### src/rtl/addr2coord.sv
// Linear frame-buffer address to (column, row) converter.
// One request at a time through a 20-cycle restoring divider.
module addr2coord #(
  parameter int WIDTH  = 640,
  parameter int HEIGHT = 480
) (
  input  logic        iCLK,
  input  logic        iRST_N,
  input  logic [19:0] iAddr,
  input  logic        iValid,
  output logic        oReady,
  output logic [12:0] oX,
  output logic [12:0] oY,
  output logic        oErr,
  output logic        oValid,
  input  logic        iReady
);

  localparam logic [14:0] DIVISOR   = 15'(WIDTH);
  localparam logic [20:0] LIMIT     = 21'(WIDTH * HEIGHT);
  localparam logic [4:0]  LAST_ITER = 5'd19;

  typedef enum logic [1:0] {
    IDLE,
    DIV,
    DONE
  } state_t;

  state_t      state_reg;
  logic [19:0] dividend_reg;
  logic [13:0] rem_reg;
  logic [12:0] quot_reg;
  logic [4:0]  cnt_reg;
  logic        err_reg;

  logic [14:0] rem_shift;
  logic        q_bit;
  logic [13:0] rem_next;
  logic [12:0] quot_next;
  logic        err_next;
  logic        accept;
  logic        consume;

  // One restoring step: bring in the next dividend bit, subtract when it fits.
  // Only the low 13 quotient bits are kept; higher bits fall off the shift.
  always_comb begin
    rem_shift = {rem_reg, dividend_reg[19]};
    q_bit     = (rem_shift >= DIVISOR);
    rem_next  = q_bit ? 14'(rem_shift - DIVISOR) : rem_shift[13:0];
    quot_next = {quot_reg[11:0], q_bit};
    err_next  = ({1'b0, iAddr} >= LIMIT);
    accept    = iValid && oReady;
    consume   = oValid && iReady;
  end

  always_ff @(posedge iCLK or negedge iRST_N) begin
    if (!iRST_N) begin
      state_reg    <= IDLE;
      dividend_reg <= '0;
      rem_reg      <= '0;
      quot_reg     <= '0;
      cnt_reg      <= '0;
      err_reg      <= 1'b0;
      oReady       <= 1'b1;
      oValid       <= 1'b0;
      oX           <= '0;
      oY           <= '0;
      oErr         <= 1'b0;
    end else begin
      case (state_reg)
        IDLE: begin
          if (accept) begin
            dividend_reg <= iAddr;
            rem_reg      <= '0;
            quot_reg     <= '0;
            cnt_reg      <= '0;
            err_reg      <= err_next;
            oReady       <= 1'b0;
            state_reg    <= DIV;
          end
        end

        DIV: begin
          dividend_reg <= dividend_reg << 1;
          rem_reg      <= rem_next;
          quot_reg     <= quot_next;
          cnt_reg      <= cnt_reg + 5'd1;
          // Final step: publish the just-computed result in the same edge.
          if (cnt_reg == LAST_ITER) begin
            oX        <= err_reg ? 13'd0 : rem_next[12:0];
            oY        <= err_reg ? 13'd0 : quot_next;
            oErr      <= err_reg;
            oValid    <= 1'b1;
            state_reg <= DONE;
          end
        end

        DONE: begin
          if (consume) begin
            oValid    <= 1'b0;
            oReady    <= 1'b1;
            state_reg <= IDLE;
          end
        end

        default: begin
          oValid    <= 1'b0;
          oReady    <= 1'b1;
          state_reg <= IDLE;
        end
      endcase
    end
  end

endmodule

### config.mk
export PLATFORM = ihp-sg13g2
export DESIGN_NAME = addr2coord
export DESIGN_NICKNAME = d
export VERILOG_FILES = /design/src/rtl/addr2coord.sv
export SDC_FILE = /design/constraint.sdc
export NUM_CORES = 1
export LEC_CHECK = 0
export BUFFER_PORTS_ARGS = -buffer_cell sg13g2_buf_2
export CAP_MARGIN = 30
export CORE_UTILIZATION = 55
export CTS_CLUSTER_SIZE = 4
export DETAILED_ROUTE_END_ITERATION = 10
export PLACE_DENSITY = 0.76
export SYNTH_ARGS = -nofsm -noshare
export SYNTH_HDL_FRONTEND = slang
export SYNTH_SLANG_ARGS = --single-unit
### constraint.sdc
create_clock -name iCLK -period 1.55 [get_ports iCLK]
set_input_delay 0.0775 -clock iCLK [delete_from_list [all_inputs] [get_ports iCLK]]
set_output_delay 0.0775 -clock iCLK [all_outputs]
set_load 0.005 [all_outputs]
==> results_dict.tcl, run 1 <==
set metrics [dict create \
    status "complete, but fails checks" \
    failed_checks "max-fanout violations" \
    drcViolationCount 0 \
    dr.pass1.iters 4 \
    tns_ps 0 \
    cap_violations 0 \
    grt_pass1_vias 2929 \
    largest_register_ffs 20 \
    ios 53 \
    crit_fanout 8 \
    p_sw_w 0.00191 \
    pre_cts_slack_ps 267 \
    seq_power_share_pct 56.5 \
    postLayoutSetupSlackWorst_ps 267 \
    max_stage_delay_ps 370 \
    grt-busiest-layer "Metal2" \
    grt_overflow_total 0 \
    p_clk_share_pct 17.2 \
    route.vias.total 2820 \
    fillers 581 \
    clockBufferDepth 2 \
    wl_per_cell_um 23.5 \
    path_buf_inv 1 \
    grt_util_metal3_pct 10.9 \
    ys_types 27 \
    htreeDepth 4 \
    crit_path_start_kind "flip-flop" \
    nNetsFinal 490 \
    synth_seq_cells 83 \
    crit_type "reg2reg" \
    io_buffers 52 \
    areaGrowthSynthToFinish_pct 17.6 \
    grt_setup_unrepaired "false" \
    gp_congestion 0.495 \
    first_iter_violations 184 \
    seq_area_frac_synth_pct 59.2 \
    diodes 0 \
    metal4_usage_pct 0 \
    grt_usage_pct 7.42 \
    finalCritPeriodShare_pct 82.8 \
    min_path_type "in2reg" \
    antenna_found_initial 0 \
    cts_sinks 83 \
    combPwrFrac_pct 26.3 \
    slowest_stage "nor2b_1" \
    skew_ps 3.04 \
    fin_crit_ps 1280 \
    swShare_pct 24.2 \
    p_per_area_nw_per_um2 980 \
    worstMarginPinSlew_ps 405 \
    postCtsSetupBuffers 0 \
    end_kind "flip-flop" \
    reg2reg_slack_ps 270 \
    arrival_ps 1500 \
    synth.cell_area_um2 6870 \
    grt_max_degree 17 \
    dieWidth_um 147 \
    irDropWorstVdd_uv 8910 \
    via_per_inst 5.91 \
    hold_viol 0 \
    drive_gt1_share_pct 15.9 \
    rows 29 \
    crit_required_ps 1760 \
    final_cell_mix "dfrbpq_1, buf_2, inv_1" \
    avgSynthCellArea_um2 18.8 \
    cts_root_buffer "buf_4" \
    seq_area_um2 4070 \
    finalMaxSlewViolations 0 \
    cts_tree "built" \
    setup_viol 0 \
    multi_input_comb_area_um2 2410 \
    crit_family "simple AND/OR/NAND/NOR gates" \
    drv_fanout 1 \
    fp.dieH_um 147 \
    core_area_um2 12200 \
    relSlewSlack_pct 83.8 \
    internal_power_w 0.00600 \
    clkTransAtPathRegs_ps 30 \
    start_util_pct 56.2 \
    layout_commonest_cell "dfrbpq_1" \
    fmax_ghz 0.779 \
    metal2_usage_pct 19.8 \
    synth_nets 390 \
    path_cells "nor2b_1 > buf_2 > mux2_1 > mux2_1" \
    routed_wl_mm 11.2 \
    critPathMostFrequentCell "mux2_1" \
    n_tap_cell 0 \
    ant_nets 0 \
    dieArea_um2 21500 \
    syn_inst 366 \
    ys_warn_count 1 \
    numCtsBuffers 17 \
    grt_pass1_wl_mm 18.2 \
    leakagePower_nw 314 \
    dp_hpwl_mm 8.49 \
    clk_latency_ps 330 \
]
## power groups by stage
stage | Clock (W) | Combinational (W) | Sequential, W
floorplan | 0 | 0.00150 | 0.00437
global placement | 0 | 0.00200 | 0.00447
detailed placement | 0 | 0.00207 | 0.00450
CTS | 0.00139 | 0.00210 | 0.00447
global route | 0.00149 | 0.00232 | 0.00455
finish | 0.00136 | 0.00208 | 0.00447
## metal layers
layer   wire length, um  part of all wire (%)  up-vias
Metal5                0                     0        -
Metal4              294                   2.6        0
Metal1                -                     -     1520
Metal2             6100                    54     1256
Metal3             4810                    43       44
## area by class of cell
class / count / share of cell area [%]
Multi-Input combinational cell: 228 / 29.9
Clock buffer: 17 / 4.85
Sequential cell: 83 / 50.3
Timing Repair Buffer: 105 / 12.0
Inverter: 31 / 2.09
Clock inverter: 13 / 0.876
## cells in the mapped netlist (all sizes together)
| library cell | n | area (um^2) |
|---|---|---|
| or4 | 3 | 43.5 |
| nand3 | 6 | 54.4 |
| or2 | 1 | 9.07 |
| nor2 | 11 | 79.8 |
| a22oi | 20 | 217 |
| nor4 | 1 | 10.9 |
| nand3b | 3 | 38.1 |
| nand2 | 38 | 276 |
| mux2 | 35 | 635 |
| a21oi | 12 | 109 |
| a21o | 3 | 38.1 |
| a221oi | 1 | 14.5 |
| nor3 | 4 | 36.3 |
| inv | 31 | 169 |
| or3 | 3 | 38.1 |
| xnor2 | 2 | 29.0 |
| buf | 24 | 220 |
| nand2b | 25 | 227 |
| and2 | 10 | 90.7 |
| nor2b | 3 | 27.2 |
| dfrbpq | 83 | 4070 |
| and3 | 1 | 12.7 |
| nand4 | 4 | 43.5 |
| o21ai | 42 | 381 |
## stage by stage
step,hold WS [ps],cells,power [W],utilization [%],instance area (um^2)
2_1_floorplan,159,366,0.00587,-,6870
4_1_cts,7.59,476,0.00796,66.0,8060
3_5_place_dp,232,440,0.00657,61.4,7500
3_3_place_gp,229,440,0.00647,61.4,7500
6_report,26.2,477,0.00791,66.2,8080
5_1_grt,2.43,477,0.00835,66.2,8080
## worst min-delay path, stage by stage
cell	delay, ps
buf_2	50
mux2_1	90
mux2_1	80
## path summary, 6_finish.rpt
| path | endpoint | startpoint | cells past startpoint |
|---|---|---|---|
| setup reg to reg | dividend_reg[1] | state_reg[0] | 4 |
| hold reg to reg | oY[10] | oY[10] | 2 |
| max in group asynchronous | oY[6] | iRST_N | 3 |
| hold / removal | dividend_reg[4] | iAddr[4] | 3 |
| setup / recovery | dividend_reg[1] | state_reg[0] | 4 |
| min in group asynchronous | err_reg | iRST_N | 2 |
## repair_timing
item	in CTS	in global routing
gates resized for setup	0	0
hold buffers	6	1
endpoints found under the hold margin	7	1
## logic make-up after synthesis
group	share of synthesized area, %
muxes	9.25
AOI/OAI and AO/OA	11.1
xor gates and xnor gates	0.423
and+or+nand+nor	14.4
buffers and inverters	5.66
DFF	59.2
No activity file was read; power rests on OpenSTA's default activity.
==> run 2: changes to the inputs <==
==> constraint.sdc (replaced) <==
create_clock -name iCLK -period 1.25 [get_ports iCLK]
set_input_delay 0.0625 -clock iCLK [delete_from_list [all_inputs] [get_ports iCLK]]
set_output_delay 0.0625 -clock iCLK [all_outputs]
set_load 0.005 [all_outputs]
==> run 2 against run 1 <==
Net effect: the run still ends with max-fanout violations unresolved; combinational power grew 24%; non-clock buffer count rose by 18; global-route usage grew 0.12 points; largest power group unchanged; largest cell class unchanged; cell area grew 3.0%.
==> results_dict.tcl, run 2 (synthesis results as in run 1) <==
set metrics [dict create \
    drcViolationCount 0 \
    clkTransAtPathRegs_ps 40 \
    final_cell_mix "dfrbpq_1, buf_2, inv_1" \
    fmax_ghz 0.882 \
    route.vias.total 2910 \
    crit_required_ps 1460 \
    dp_hpwl_mm 8.38 \
    antenna_found_initial 0 \
    tns_ps 0 \
    reg2reg_slack_ps 120 \
    status "complete, but fails checks" \
    wl_per_cell_um 23.1 \
    n_tap_cell 0 \
    routed_wl_mm 11.4 \
    io_buffers 52 \
    via_per_inst 5.88 \
    grt_pass1_vias 2930 \
    cp-startpoint "rem_reg[9]" \
    cts_root_buffer "buf_4" \
    areaGrowthSynthToFinish_pct 21.2 \
    min_path_type "in2reg" \
    critical_path.endpoint "oX[7]" \
    cts_sinks 83 \
    clockBufferDepth 2 \
    dr.pass1.iters 4 \
    finalCritPeriodShare_pct 90.7 \
    relSlewSlack_pct 91.3 \
    start_util_pct 56.2 \
    ios 53 \
    ant_nets 0 \
    p_per_area_nw_per_um2 1180 \
    grt_max_degree 17 \
    skew_ps 3.90 \
    dieWidth_um 147 \
    largest_register_ffs 20 \
    cap_violations 0 \
    first_iter_violations 141 \
    holdWs_ps 19.5 \
    drv_fanout 1 \
    leakagePower_nw 301 \
    rows 29 \
    drive_gt1_share_pct 16.2 \
    crit_path_start_kind "flip-flop" \
    r2r-end "oX[7]" \
    cts_tree "built" \
    grt_overflow_total 0 \
    reg2regPathDepth 5 \
    layout_commonest_cell "dfrbpq_1" \
    grt_setup_unrepaired "false" \
    r2r-start "rem_reg[9]" \
    diodes 0 \
    setup_viol 0 \
    core_area_um2 12200 \
    arrival_ps 1350 \
    worstMarginPinSlew_ps 217 \
    grt_pass1_wl_mm 18.4 \
    end_kind "flip-flop" \
    clk_latency_ps 340 \
    crit_fanout 7 \
    gp_congestion 0.491 \
    grt_usage_pct 7.54 \
    finalMaxSlewViolations 0 \
    irDropWorstVdd_uv 10200 \
    dieArea_um2 21500 \
    total_power_w 0.00978 \
    htreeDepth 4 \
    fin_crit_ps 1130 \
    crit_type "reg2reg" \
    failed_checks "max-fanout violations" \
    fp.dieH_um 147 \
    nNetsFinal 508 \
    hold_viol 0 \
    numCtsBuffers 17 \
]
run 2: cell count changes in the layout (fill, tap and decap cells not counted):
cell | previous run | this run
dlygate4sd3_1 | 7 | 18
nor2b_2 | 0 | 1
buf_4 | 2 | 3
buf_2 | 56 | 58
buf_1 | 39 | 43
nor2b_1 | 3 | 2
run 2: worst max-delay path: stages (launching register included):
cell	delay, ps
dfrbpq_1	210
nor4_1	240
nand3b_1	150
buf_1	160
or4_1	210
nand3_1	50
run 2: where the power goes:
| part | internal, W | switching [W] | total [W] |
|---|---|---|---|
| clock network | 0.000996 | 0.000687 | 0.00168 |
| logic | 0.00136 | 0.00121 | 0.00257 |
| registers | 0.00507 | 0.000452 | 0.00552 |
| total | 0.00743 | 0.00235 | 0.00978 |
run 2: repair_timing:
item	CTS	global route
hold buffers	11	7
resized for setup	0	1
setup buffers	0	0
endpoints found under the hold margin	14	7
endpoints found under the setup margin	0	31
run 2: how the worst min path moves through the flow:
stage          startpoint                to  cells past startpoint
2_1_floorplan      iReady            oValid                      1
3_3_place_gp       iReady            oValid                      2
3_5_place_dp       iReady            oValid                      2
4_1_cts         iAddr[16]  dividend_reg[16]                      3
5_1_grt         iAddr[13]  dividend_reg[13]                      3
6_report         iAddr[5]   dividend_reg[5]                      3
run 2: layer usage:
metal / track usage [%] / up-vias / wire [um]
Metal1: - / 1551 / -
Metal2: 19.8 / 1296 / 6050
Metal3: 11.4 / 63 / 4980
Metal4: 0.0215 / 0 / 379
Metal5: 0 / - / 0
run 2: final cells by class:
class / instances / area, um^2
Timing Repair Buffer: 123 / 1210
Fill cell: 570 / 3890
Clock buffer: 17 / 392
Multi-Input combinational cell: 228 / 2410
Clock inverter: 13 / 70.8
Inverter: 31 / 169
Sequential cell: 83 / 4070
run 2: metrics by stage:
stage	std cells	utilization, %	worst slack [ps]	cell area (um^2)
3_3_place_gp	445	61.8	127	7550
4_1_cts	488	67.2	27.7	8200
6_report	495	68.2	116	8320
5_1_grt	495	68.2	0.523	8320
3_5_place_dp	447	61.9	37.0	7560
2_1_floorplan	366	-	200	6870
==> run 3: changes to the inputs <==
==> config.mk (replaced) <==
export PLATFORM = ihp-sg13g2
export DESIGN_NAME = addr2coord
export DESIGN_NICKNAME = d
export VERILOG_FILES = /design/src/rtl/addr2coord.sv
export SDC_FILE = /design/constraint.sdc
export NUM_CORES = 1
export LEC_CHECK = 0
export CAP_MARGIN = 30
export CORE_UTILIZATION = 55
export CTS_CLUSTER_SIZE = 4
export DETAILED_ROUTE_END_ITERATION = 10
export DONT_BUFFER_PORTS = 1
export PLACE_DENSITY = 0.71
export SYNTH_ARGS = -nofsm -noshare
export SYNTH_HDL_FRONTEND = slang
export SYNTH_SLANG_ARGS = --single-unit
==> run 3 against run 2 <==
Net effect: non-clock buffer count decreased by 58; largest cell class unchanged; combinational power decreased by 6%; flip-flop and latch count unchanged; maximum frequency increased by 0.90%; critical path depth unchanged; the run ends with negative hold slack, max-fanout violations unresolved.
==> results_dict.tcl, run 3 (synthesis results as in run 1) <==
set metrics [dict create \
    finalCritPeriodShare_pct 89.9 \
    relSlewSlack_pct 88.8 \
    largest_register_ffs 20 \
    max_stage_delay_ps 240 \
    gp_congestion 0.489 \
    finalMaxSlewViolations 0 \
    swShare_pct 23.7 \
    cts_tree "built" \
    route.vias.total 2677 \
    antenna_found_initial 0 \
    crit_type "reg2reg" \
    multi_input_comb_area_um2 2430 \
    place_area_um2 6990 \
    drv_fanout 1 \
    cap_violations 0 \
    combPwrFrac_pct 25.1 \
    clockBufferDepth 2 \
    seq_power_share_pct 57.4 \
    postLayoutCoreUtil_pct 64.5 \
    postLayoutSetupSlackWorst_ps 127 \
    holdWs_ps -170 \
    ios 53 \
    fmax_ghz 0.890 \
    dp_hpwl_mm 7.39 \
    layout_commonest_cell "dfrbpq_1" \
    final_area_um2 7870 \
    crit_path_start_kind "flip-flop" \
    crit_family "simple AND/OR/NAND/NOR gates" \
    drcViolationCount 0 \
    dieArea_um2 21500 \
    grt_overflow_total 0 \
    clk_latency_ps 340 \
    clkTransAtPathRegs_ps 40 \
    grt_max_degree 84 \
    arrival_ps 1330 \
    io_buffers 0 \
    numCtsBuffers 17 \
    via_per_inst 6.13 \
    drive_gt1_share_pct 7.32 \
    p_sw_w 0.00229 \
    dr.pass1.iters 4 \
    htreeDepth 4 \
    setup_viol 0 \
    path_buf_inv 2 \
    start_util_pct 56.2 \
    end_kind "flip-flop" \
    fillers 578 \
    core_area_um2 12200 \
    fp.dieH_um 147 \
    slowest_stage "or3_2" \
    cts_sinks 83 \
    failed_checks "negative hold slack, max-fanout violations" \
    seq_area_um2 4070 \
    p_per_area_nw_per_um2 1230 \
    ant_nets 0 \
    internal_power_w 0.00736 \
    hold_viol 83 \
    status "complete, but fails checks" \
    grt_pass1_vias 2774 \
    total_power_w 0.00966 \
    wl_per_cell_um 24.7 \
    tns_ps 0 \
    grt_usage_pct 7.22 \
    areaGrowthSynthToFinish_pct 14.6 \
    rows 29 \
    grt_pass1_wl_mm 17.7 \
    pre_cts_slack_ps 41.3 \
    n_tap_cell 0 \
    grt_setup_unrepaired "false" \
    nNetsFinal 450 \
    final_cell_mix "dfrbpq_1, inv_1, o21ai_1" \
    cts_root_buffer "buf_4" \
    crit_fanout 8 \
    path_cells "nand2b_1 > or3_2 > buf_4 > buf_1 > o21ai_1" \
    p_clk_share_pct 17.6 \
    fin_crit_ps 1120 \
    skew_ps 2.85 \
    first_iter_violations 176 \
    irDropWorstVdd_uv 19000 \
    dieWidth_um 147 \
    min_path_type "in2async" \
    worstMarginPinSlew_ps 280 \
    routed_wl_mm 10.8 \
    diodes 0 \
    leakagePower_nw 326 \
    cts_hold_buf 23 \
    crit_required_ps 1460 \
]
[run 3: routing by layer]
metal   routed length [um]  part of all wire [%]  global-route usage (%)  vias to the layer above
Metal1                   -                     -                       -                     1432
Metal2                5950                    55                    18.6                     1226
Metal5                   0                     0                       0                        -
Metal4                  88                  0.82                       0                        0
Metal3                4750                    44                    11.2                       19
[run 3: power by group through the flow]
stage | sequential, W | clock, W | combinational, W
final | 0.00554 | 0.00170 | 0.00242
after global routing | 0.00565 | 0.00186 | 0.00270
after CTS | 0.00557 | 0.00173 | 0.00240
after detailed placement | 0.00559 | 0 | 0.00236
after global placement | 0.00557 | 0 | 0.00228
after floorplan | 0.00542 | 0 | 0.00186
[run 3: area by class of cell]
| cell class | count | area share [%] |
|---|---|---|
| clock inverters | 13 | 0.899 |
| flip-flops and latches | 83 | 51.7 |
| inverters | 31 | 2.14 |
| clock buffers | 17 | 4.98 |
| multi-input cells | 228 | 30.9 |
| repair buffers | 65 | 9.45 |
[run 3: repair_timing]
action                     in CTS  in global routing
hold endpoints to repair      107                 83
resized for setup               0                  3
setup endpoints to repair       0                 30
setup buffers                   0                  3
[run 3: metrics by stage]
step           hold WS [ps]  cells
2_1_floorplan           144    366
3_3_place_gp            145    381
3_5_place_dp            149    381
4_1_cts                -155    434
5_1_grt                -184    437
6_report               -170    437
[run 3: path summary, 6_finish.rpt]
path                             startpoint                to  slack [ps]  depth (start not counted)
max                            state_reg[1]             oY[0]         130                          5
min                                  iRST_N        cnt_reg[4]        -170                          0
max reg2reg                    state_reg[1]             oY[0]         130                          5
min reg2reg                dividend_reg[18]  dividend_reg[18]         290                          2
max in group asynchronous            iRST_N             oX[1]        1360                          0
min in group iCLK                    iValid        cnt_reg[1]          70                          3
